[src/rtl/data_switch_ctrl_pkg.sv]
// data_switch_ctrl_pkg: shared sizing defaults, switch select encodings and
// controller state encoding for the data switch controller and its switch.
package data_switch_ctrl_pkg;

   localparam int unsigned DATA_WIDTH_DEF = 16;
   localparam int unsigned CONV_UNITS_DEF = 8;
   localparam int unsigned SEL_W          = 2;

   // Switch select: window shifted by k words (3x3 beats), or by one word (1x1)
   localparam logic [SEL_W-1:0] SEL_K0  = SEL_W'(0);
   localparam logic [SEL_W-1:0] SEL_K1  = SEL_W'(1);
   localparam logic [SEL_W-1:0] SEL_K2  = SEL_W'(2);
   localparam logic [SEL_W-1:0] SEL_1X1 = SEL_W'(3);

   typedef enum logic {
      ST_IDLE = 1'b0,
      ST_EMIT = 1'b1
   } state_e;

   // The last beat of a block is the third 3x3 beat or the only 1x1 beat
   function automatic logic is_final_sel(input logic [SEL_W-1:0] sel);
      return (sel == SEL_K2) || (sel == SEL_1X1);
   endfunction

endpackage

[src/rtl/data_switch.sv]
// data_switch: selects a CONV_UNITS-word window out of a CONV_UNITS+2 word block.
//   held  : input block, word i at [i*DATA_WIDTH +: DATA_WIDTH]
//   sel   : SEL_K0/K1/K2 -> shift 0/1/2 words, SEL_1X1 -> shift 1 word
//   win_c : combinational window, word j = held word j+shift
module data_switch
   import data_switch_ctrl_pkg::*;
#(
   parameter int unsigned DATA_WIDTH = DATA_WIDTH_DEF,
   parameter int unsigned CONV_UNITS = CONV_UNITS_DEF
) (
   input  logic [DATA_WIDTH*(CONV_UNITS+2)-1:0] held,
   input  logic [SEL_W-1:0]                     sel,
   output logic [DATA_WIDTH*CONV_UNITS-1:0]     win_c
);

   localparam int unsigned OUT_W = DATA_WIDTH * CONV_UNITS;

   // Three-way word-shift mux; 1x1 uses the centre (shift-by-one) column
   always_comb begin
      win_c = '0;
      unique case (sel)
         SEL_K0:          win_c = held[OUT_W-1:0];
         SEL_K1, SEL_1X1: win_c = held[OUT_W+DATA_WIDTH-1:DATA_WIDTH];
         SEL_K2:          win_c = held[OUT_W+2*DATA_WIDTH-1:2*DATA_WIDTH];
         default:         win_c = '0;
      endcase
   end

endmodule

[src/rtl/data_switch_ctrl.sv]
// data_switch_ctrl: holds one input block and plays it out as one (1x1) or
// three (3x3) shifted windows through data_switch.
//   clk, rst                               : clock, async active-high reset
//   s_valid/s_ready/s_data/s_mode_3x3/s_last : input block handshake + sidebands
//   m_valid/m_ready/m_data/m_sel/m_last      : output beat handshake + window
module data_switch_ctrl
   import data_switch_ctrl_pkg::*;
#(
   parameter int unsigned DATA_WIDTH = DATA_WIDTH_DEF,
   parameter int unsigned CONV_UNITS = CONV_UNITS_DEF
) (
   input  logic                                 clk,
   input  logic                                 rst,
   input  logic                                 s_valid,
   output logic                                 s_ready,
   input  logic [DATA_WIDTH*(CONV_UNITS+2)-1:0] s_data,
   input  logic                                 s_mode_3x3,
   input  logic                                 s_last,
   output logic                                 m_valid,
   input  logic                                 m_ready,
   output logic [DATA_WIDTH*CONV_UNITS-1:0]     m_data,
   output logic [SEL_W-1:0]                     m_sel,
   output logic                                 m_last
);

   localparam int unsigned IN_SIZE = CONV_UNITS + 2;

   state_e                        state;
   logic [DATA_WIDTH*IN_SIZE-1:0] held_data;
   logic                          held_last;
   logic [SEL_W-1:0]              sel_q;
   logic                          final_beat;
   logic                          beat_done;
   logic                          accept;

   assign final_beat = (state == ST_EMIT) && is_final_sel(sel_q);
   assign beat_done  = (state == ST_EMIT) && m_ready;
   // Ready on the final beat's handshake too, so blocks stream without a bubble
   assign s_ready    = !rst && ((state == ST_IDLE) || (final_beat && m_ready));
   assign accept     = s_valid && s_ready;

   assign m_valid = (state == ST_EMIT);
   assign m_sel   = sel_q;
   assign m_last  = final_beat && held_last;

   // Block holding register, beat select counter and IDLE/EMIT state
   always_ff @(posedge clk or posedge rst) begin
      if (rst) begin
         state     <= ST_IDLE;
         held_data <= '0;
         held_last <= 1'b0;
         sel_q     <= SEL_K0;
      end else begin
         if (accept) begin
            state     <= ST_EMIT;
            held_data <= s_data;
            held_last <= s_last;
            // The select sequence fully encodes the kernel mode
            sel_q     <= s_mode_3x3 ? SEL_K0 : SEL_1X1;
         end else if (beat_done) begin
            if (final_beat) begin
               state <= ST_IDLE;
               sel_q <= SEL_K0;
            end else begin
               sel_q <= sel_q + SEL_W'(1);
            end
         end
      end
   end

   data_switch #(
      .DATA_WIDTH (DATA_WIDTH),
      .CONV_UNITS (CONV_UNITS)
   ) u_switch (
      .held  (held_data),
      .sel   (sel_q),
      .win_c (m_data)
   );

endmodule

[config.mk]
export PLATFORM = ihp-sg13g2
export DESIGN_NAME = data_switch_ctrl
export DESIGN_NICKNAME = d
export VERILOG_FILES = /design/src/rtl/data_switch_ctrl_pkg.sv /design/src/rtl/data_switch.sv /design/src/rtl/data_switch_ctrl.sv
export SDC_FILE = /design/constraint.sdc
export NUM_CORES = 1
export LEC_CHECK = 0
export BUFFER_PORTS_ARGS = -buffer_cell sg13g2_buf_4
export CAP_MARGIN = 20
export CORE_MARGIN = 17
export CORE_UTILIZATION = 53
export DETAILED_ROUTE_END_ITERATION = 16
export GPL_TIMING_DRIVEN = 0
export PLACE_DENSITY = 0.91
export RECOVER_POWER = 50
export SLEW_MARGIN = 5
export SYNTH_ARGS = -nofsm -noshare
export SYNTH_HDL_FRONTEND = slang
export SYNTH_SLANG_ARGS = --single-unit
[constraint.sdc]
create_clock -name clk -period 5.2 [get_ports clk]
set_input_delay 1.3 -clock clk [delete_from_list [all_inputs] [get_ports clk]]
set_output_delay 1.3 -clock clk [all_outputs]
set_load 0.05 [all_outputs]
==> metrics.cfg, run 1 <==
[run_status]
outcome = finished, violations left
violations = max-fanout violations

[yosys]
synth_cell_types = 17
synth_top_area_share_pct = 48.2
syn_area_mm2 = 0.0167
ys_seq_elements = 164
ys_warn_count = 1
ys.flop_type = dfrbpq_1
yosysMostFrequentCell = mux2_1
syn_inst = 928
synth_top_area_cell = dfrbpq_1
yosys-top-cells-count = mux2_1, dfrbpq_1, a21oi_1, nand2_1, nor2b_1
synth_seq_area_share_pct = 48.2
syn_nets = 1094
ys_top_cells_by_area = dfrbpq_1, mux2_1, a21oi_1, nor2b_1, o21ai_1
syn_area_per_cell_um2 = 18.0

[final_layout]
final_cell_area_mm2 = 0.0230
drive_gt1_share_pct = 27.0
finalNetCount = 1547
final_cells = 1383
antenna_cells = 0
syn_to_final_growth_pct = 38.3
post-route-util_pct = 75.0

[setup_path]
endpoint_kind = output port
crit_path_start_kind = register
arrival_ps = 2090
ff2ff_path_depth = 9
required_ps = 3900
crit_fanout = 8
worstSetupPathType = register to output port

[route]
vias = 9194
drc = 0
wl_metal4_um = 4410
drt_iter0_markers = 847
route.metal3.wl_um = 24000
wire_per_inst_um = 38.2
antenna_left = 0
vias_per_cell = 6.65
wl_um = 52900
drtPass1Iterations = 5
drt-metal2-wl_um = 24300

[clocking]
cts_setup_buffers = 0
cts.sink_count = 164
numCtsBuffers = 49
cts_resized = 0
cts_tree = done
cts-root-buf = buf_8
cts_buffer_depth = 3
ctsHoldBuffers = 0
insertion_delay_ps = 380
clk_pin_slew_ps = 30
cts.htree.levels = 5

[hold_path]
holdPathStages = 1
hp-class = register to register

[placement]
dp.cells = 1330
dp_hpwl_um = 42600
routabilityCongestion = 0.592
place_area_mm2 = 0.0217
port_buffers = 298

[global_route]
antenna_found_initial = 0
grt_pass1_wl_um = 75800
gr-usage-all-layers_pct = 15.6
grt_max_degree = 17
grt_overflow = 0
grt_pass1_vias = 8932

[sta]
tns_ps = 0
fin_crit_sh_pct = 65.2
rsz0062_at_grt = no
finalHoldViolations = 0
min_period_ps = 3390
finalSetupViolCount = 0
report.final.slew_viol_count = 0
fanout_violations = 1
clock_skew_ps = 6.55
fmax_mhz = 295
tightest_slew_ps = 712
relSlewSlack_pct = 71.6

[floorplan]
die_w_um = 211
core-area_mm2 = 0.0307
initial_utilization_pct = 54.2
well_tap_count = 0
die-area_mm2 = 0.0446
dieHeight_um = 211
io_pins = 299
rows = 46

[run]
max-cap-violations = 0

## logic make-up (layout without fill, tap and decap cells)
| family | Yosys count | count (layout) | synth area share (%) |
|---|---|---|---|
| multiplexers | 165 | 165 | 18.0 |
| AO/OA/AOI/OAI | 259 | 259 | 14.2 |
| flip-flops | 164 | 164 | 48.2 |
| AND/OR/NAND/NOR | 262 | 262 | 12.9 |
| buffers and inverters | 78 | 533 | 6.77 |
## sequential cells by signal (all words and copies together) (netlist names)
name,flops
m_sel,2
held_data,160
m_valid,1
held_last,1
## layout by cell type, fill, tap and decap left out
cell	synthesis	layout
a21o_1	1	1
nand2_2	1	1
buf_1	36	152
nand2b_1	1	1
buf_8	9	34
nor2_1	1	1
inv_1	2	6
nor2b_1	129	129
and3_1	1	1
buf_4	0	294
mux2_1	165	165
buf_2	21	21
a21oi_1	129	130
o21ai_1	128	128
dfrbpq_1	164	164
dlygate4sd2_1	0	1
dlygate4sd3_1	0	1
buf_16	10	24
nand2_1	129	129
## metal layers
layer,GRT usage (%),part of all wire (%)
Metal2,38.2,46
Metal3,24.7,45
Metal4,1.11,8.3
Metal5,0,0.29
## critical path: stages (launching register included)
cell and delay [ps]:
dfrbpq_1 210, buf_8 90, buf_1 200, buf_2 170, buf_1 220, buf_2 160, buf_1 230, a21oi_1 120
o21ai_1 160, buf_4 170
## worst paths after layout
kind / slack (ps) / endpoint / start
max in group asynchronous: 2930 / held_data[62] / rst
hold / removal: 310 / held_data[12] / held_data[12]
min in group asynchronous: 1490 / held_data[110] / rst
setup / recovery: 1810 / m_data[126] / m_sel[1]
setup reg to reg: 2950 / held_data[121] / m_sel[1]
hold reg to reg: 310 / held_data[12] / held_data[12]
## final cells by class
type	count	area (µm²)
Buffer	76	920
Clock buffer	49	1500
Clock inverter	4	21.8
Fill cell	1213	7670
Inverter	2	10.9
Multi-Input combinational cell	686	7490
Sequential cell	164	8030
Timing Repair Buffer	402	5060
## per-stage QoR
stage                     hold WS [ps]  worst slack (ps)
after floorplan                    297               902
after global placement             306             -94.8
after detailed placement           307              2120
after CTS                          314              1790
after global routing               320              1670
final                              312              1810
Power of run 1 is not shown: default switching activity piles up to over one toggle a cycle in this logic, so the estimate is an artifact.
==> run 2: changes to the inputs <==
==> constraint.sdc (replaced) <==
create_clock -name clk -period 3.5 [get_ports clk]
set_input_delay 0.875 -clock clk [delete_from_list [all_inputs] [get_ports clk]]
set_output_delay 0.875 -clock clk [all_outputs]
set_load 0.05 [all_outputs]
==> run 2 against run 1 <==
The run still ends with max-fanout violations unresolved. Clock skew fell by 0.91 ps. Non-clock buffer count unchanged. Sequential share of layout area is essentially flat. Critical path depth unchanged. Via count down 0.89%. Routed wire length is essentially flat. Critical path type unchanged. Critical endpoint is now m_data[99]. Largest cell class unchanged.
==> metrics.cfg, run 2 (synthesis results as in run 1) <==
[sta]
tightest_slew_ps = 688  ; -23.1 ps
fanout_violations = 1  ; unchanged
relSlewSlack_pct = 72.5  ; +0.92 points
tns_ps = 0  ; unchanged
finalSetupViolCount = 0  ; unchanged
finalHoldViolations = 0  ; unchanged
rsz0062_at_grt = no
fin_crit_sh_pct = 85.1
fmax_mhz = 336
clock_skew_ps = 5.64  ; -0.914 ps
report.final.slew_viol_count = 0  ; unchanged
min_period_ps = 2980

[clocking]
numCtsBuffers = 49  ; unchanged
ctsHoldBuffers = 0  ; unchanged
cts_setup_buffers = 0  ; unchanged
cts-root-buf = buf_8
cts_tree = done
cts_resized = 0  ; unchanged
clk_pin_slew_ps = 30  ; about the same
cts_buffer_depth = 3  ; unchanged
cts.htree.levels = 5  ; unchanged
cts.sink_count = 164  ; unchanged
insertion_delay_ps = 370  ; about the same

[floorplan]
initial_utilization_pct = 54.2  ; unchanged
core-area_mm2 = 0.0307  ; unchanged
dieHeight_um = 211  ; unchanged
io_pins = 299  ; unchanged
well_tap_count = 0  ; unchanged
die-area_mm2 = 0.0446  ; unchanged
rows = 46  ; unchanged
die_w_um = 211  ; unchanged

[setup_path]
arrival_ps = 2100  ; about the same
worstSetupPathType = register to output port
startpoint = m_sel[1]
ff2ff_path_depth = 9  ; unchanged
endpoint_kind = output port
crit_path_start_kind = register
required_ps = 2620  ; -1280 ps
r2r_start = m_sel[1]
crit_fanout = 8  ; unchanged

[hold_path]
holdPathStages = 1  ; unchanged
hp-class = register to register
min_from = held_data[2]

[global_route]
grt_pass1_vias = 8938  ; +0.067%
grt_overflow = 0  ; unchanged
grt_max_degree = 17  ; unchanged
grt_pass1_wl_um = 75400  ; -0.56%
antenna_found_initial = 0  ; unchanged
gr-usage-all-layers_pct = 15.5  ; -0.10 points

[final_layout]
drive_gt1_share_pct = 27.1  ; +0.072 points
antenna_cells = 0  ; unchanged
final_cell_area_mm2 = 0.0230  ; about the same
finalNetCount = 1547  ; unchanged
fill_cells = 1210  ; -0.25%
final_cell_mix = buf_4, mux2_1, dfrbpq_1
syn_to_final_growth_pct = 38.2  ; about the same
largest_reg_flops = 160  ; unchanged
regMostFlops = held_data
layout_commonest_cell = buf_4

[route]
vias_per_cell = 6.59  ; -0.89%
drt_iter0_markers = 864  ; +2.0%
wire_per_inst_um = 38.3  ; about the same
vias = 9112  ; -0.89%
drc = 0  ; unchanged
wl_um = 52900  ; about the same
antenna_left = 0  ; unchanged
drtPass1Iterations = 5  ; unchanged

[run_status]
outcome = finished, violations left
violations = max-fanout violations

[run]
max-cap-violations = 0  ; unchanged

[placement]
dp_hpwl_um = 42600  ; about the same
place_area_mm2 = 0.0217  ; about the same
port_buffers = 298  ; unchanged
routabilityCongestion = 0.590  ; -0.25%

-- run 2: area by class of cell --
cell class | instances | area [µm²] | share of cell area [%]
Clock buffer | 49 | 1500 | 6.53
Clock inverter | 4 | 21.8 | 0.0945
Sequential cell | 164 | 8030 | 34.9
Multi-Input combinational cell | 686 | 7490 | 32.5
Timing Repair Buffer | 402 | 5050 | 21.9
Inverter | 2 | 12.7 | 0.0552
Buffer | 76 | 911 | 3.96
-- run 2: per-stage QoR --
| stage | util (%) | hold WS (ps) | setup WS (ps) | std cells |
|---|---|---|---|---|
| floorplan | - | 297 | 996 | 928 |
| global placement | 68.3 | 306 | 418 | 1226 |
| detailed placement | 70.8 | 307 | 860 | 1330 |
| CTS | 75.8 | 315 | 531 | 1383 |
| global route | 75.0 | 326 | 402 | 1383 |
| finish | 75.0 | 313 | 523 | 1383 |
-- run 2: final timing paths --
| kind | endpoint | slack, ps |
|---|---|---|
| setup reg to reg | held_data[124] | 1250 |
| max in group asynchronous | held_data[101] | 1540 |
| hold / removal | held_data[2] | 310 |
| hold reg to reg | held_data[2] | 310 |
| setup / recovery | m_data[99] | 520 |
| min in group asynchronous | m_sel[1] | 1030 |
-- run 2: critical path, stage by stage (launching register included) --
cell and delay [ps]:
dfrbpq_1 190, buf_8 80, buf_1 210, buf_2 150, buf_1 200, buf_1 170
buf_1 250, a21oi_1 140, o21ai_1 160, buf_4 180
-- run 2: per-layer routing --
metal | routed length, µm | up-vias | GRT usage [%]
Metal1 | - | 4243 | -
Metal2 | 24400 | 4276 | 37.6
Metal3 | 23900 | 577 | 24.3
Metal4 | 4460 | 16 | 1.56
Metal5 | 161 | - | 0.0857
Power of run 2 is left out for the same reason.
==> run 3: changes to the inputs <==
--- a/config.mk
+++ b/config.mk
@@ -6,13 +6,12 @@
 export NUM_CORES = 1
 export LEC_CHECK = 0
 export BUFFER_PORTS_ARGS = -buffer_cell sg13g2_buf_4
-export CAP_MARGIN = 20
+export CAP_MARGIN = 10
 export CORE_MARGIN = 17
 export CORE_UTILIZATION = 53
 export DETAILED_ROUTE_END_ITERATION = 16
 export GPL_TIMING_DRIVEN = 0
 export PLACE_DENSITY = 0.91
-export RECOVER_POWER = 50
 export SLEW_MARGIN = 5
 export SYNTH_ARGS = -nofsm -noshare
 export SYNTH_HDL_FRONTEND = slang
==> run 3 against run 2 <==
The flow still finishes with violations (max-fanout violations). Routed wire length hardly changed. First-iteration DRC count shrank 6.5%. Clock skew fell by 0.51 ps. Register-to-register slack about the same. Fmax is 0.18% lower. Critical endpoint unchanged. Largest cell class unchanged.
==> metrics.cfg, run 3 (synthesis results as in run 1) <==
[floorplan]
initial_utilization_pct = 54.2  ; unchanged
dieHeight_um = 211  ; unchanged
rows = 46  ; unchanged
well_tap_count = 0  ; unchanged
core-area_mm2 = 0.0307  ; unchanged
io_pins = 299  ; unchanged
die-area_mm2 = 0.0446  ; unchanged
die_w_um = 211  ; unchanged

[setup_path]
arrival_ps = 2110  ; about the same
path_cells = buf_8 > buf_1 > buf_2 > buf_1 > buf_1 > buf_1 > a21oi_1 > o21ai_1 > buf_4
ff2ff_path_depth = 9  ; unchanged
critPathMostFrequentCell = buf_1
crit_fanout = 8  ; unchanged
slowest_delay_ps = 250  ; about the same
cp_slowest_cell = buf_1
worstSetupPathType = register to output port
required_ps = 2620  ; about the same
endpoint_kind = output port
crit_path_start_kind = register

[sta]
relSlewSlack_pct = 72.4  ; -0.16 points
rsz0062_at_grt = no
fmax_mhz = 335  ; -0.18%
clock_skew_ps = 5.13  ; -0.514 ps
fin_crit_sh_pct = 85.2  ; +0.16 points
finalHoldViolations = 0  ; unchanged
report.final.slew_viol_count = 0  ; unchanged
tightest_slew_ps = 692  ; +3.96 ps
finalSetupViolCount = 0  ; unchanged
tns_ps = 0  ; unchanged
fanout_violations = 1  ; unchanged
min_period_ps = 2980  ; +5.45 ps

[clocking]
cts-root-buf = buf_8
cts_resized = 0  ; unchanged
ctsHoldBuffers = 0  ; unchanged
cts_setup_buffers = 0  ; unchanged
cts_buffer_depth = 3  ; unchanged
insertion_delay_ps = 370  ; about the same
numCtsBuffers = 49  ; unchanged
clk_pin_slew_ps = 30  ; about the same
cts.htree.levels = 5  ; unchanged
cts.sink_count = 164  ; unchanged
cts_tree = done

[final_layout]
final_cell_area_mm2 = 0.0233  ; +1.0%
final_cell_mix = buf_4, mux2_1, dfrbpq_1
syn_to_final_growth_pct = 39.7
largest_reg_flops = 160  ; unchanged
antenna_cells = 0  ; unchanged
regMostFlops = held_data
drive_gt1_share_pct = 28.2  ; +1.1 points
fill_cells = 1192  ; -1.5%
layout_commonest_cell = buf_4
finalNetCount = 1547  ; unchanged

[route]
wl_um = 52900  ; about the same
wire_per_inst_um = 38.3  ; about the same
drc = 0  ; unchanged
vias_per_cell = 6.57  ; -0.34%
vias = 9081  ; -0.34%
route.metal3.wl_um = 23800  ; -0.44%
wl_metal4_um = 4300  ; -3.4%
drt-metal2-wl_um = 24700  ; +0.95%
drtPass1Iterations = 5  ; unchanged
drt_iter0_markers = 808  ; -6.5%
antenna_left = 0  ; unchanged

[run_status]
violations = max-fanout violations
outcome = finished, violations left

[placement]
routabilityCongestion = 0.590  ; unchanged
port_buffers = 298  ; unchanged
dp_hpwl_um = 42600  ; unchanged
place_area_mm2 = 0.0217  ; unchanged

[global_route]
grt_max_degree = 17  ; unchanged
antenna_found_initial = 0  ; unchanged
grt_pass1_vias = 8938  ; unchanged
grt_overflow = 0  ; unchanged
gr-usage-all-layers_pct = 15.5  ; unchanged
grt_pass1_wl_um = 75400  ; unchanged

[run]
max-cap-violations = 0  ; unchanged

[hold_path]
holdPathStages = 1  ; unchanged
hp-class = register to register

-- run 3: changes by cell type in the layout (fill, tap and decap cells not counted) --
cell	before	now
buf_4	294	298
buf_16	24	26
buf_8	34	42
a21oi_1	130	129
a21oi_2	0	1
buf_1	154	140
-- run 3: final cells by class --
class / instances / area, µm² / share of cell area (%)
Multi-Input combinational cell: 686 / 7500 / 32.2
Clock inverter: 4 / 21.8 / 0.0936
Inverter: 2 / 12.7 / 0.0546
Clock buffer: 49 / 1500 / 6.46
Sequential cell: 164 / 8030 / 34.5
Buffer: 76 / 1120 / 4.80
Timing Repair Buffer: 402 / 5080 / 21.8
-- run 3: worst paths after layout --
check / start / endpoint / slack, ps
max in group asynchronous: rst / held_data[101] / 1550
min: held_data[2] / held_data[2] / 310
max: m_sel[1] / m_data[99] / 520
min in group asynchronous: rst / m_sel[1] / 1000
min reg2reg: held_data[2] / held_data[2] / 310
max reg2reg: m_sel[1] / held_data[124] / 1260
-- run 3: worst max-delay path: cells and delay by family (launching register included) --
kind            cells  cell delay, ps
buf+inv             7            1240
compound gates      2             300
flops               1             200
-- run 3: metrics by stage --
step | hold WS [ps] | cells | worst slack, ps | utilization, %
floorplan | 297 | 928 | 996 | -
global placement | 306 | 1226 | 418 | 68.3
detailed placement | 307 | 1330 | 860 | 70.8
CTS | 315 | 1383 | 531 | 75.8
global route | 326 | 1383 | 395 | 75.8
finish | 313 | 1383 | 518 | 75.8
-- run 3: metal layers --
metal	GRT usage, %	share of wire [%]
Metal2	37.6	47
Metal4	1.56	8.1
Metal3	24.3	45
Metal5	0.0857	0.37
Power of run 3 is left out for the same reason.
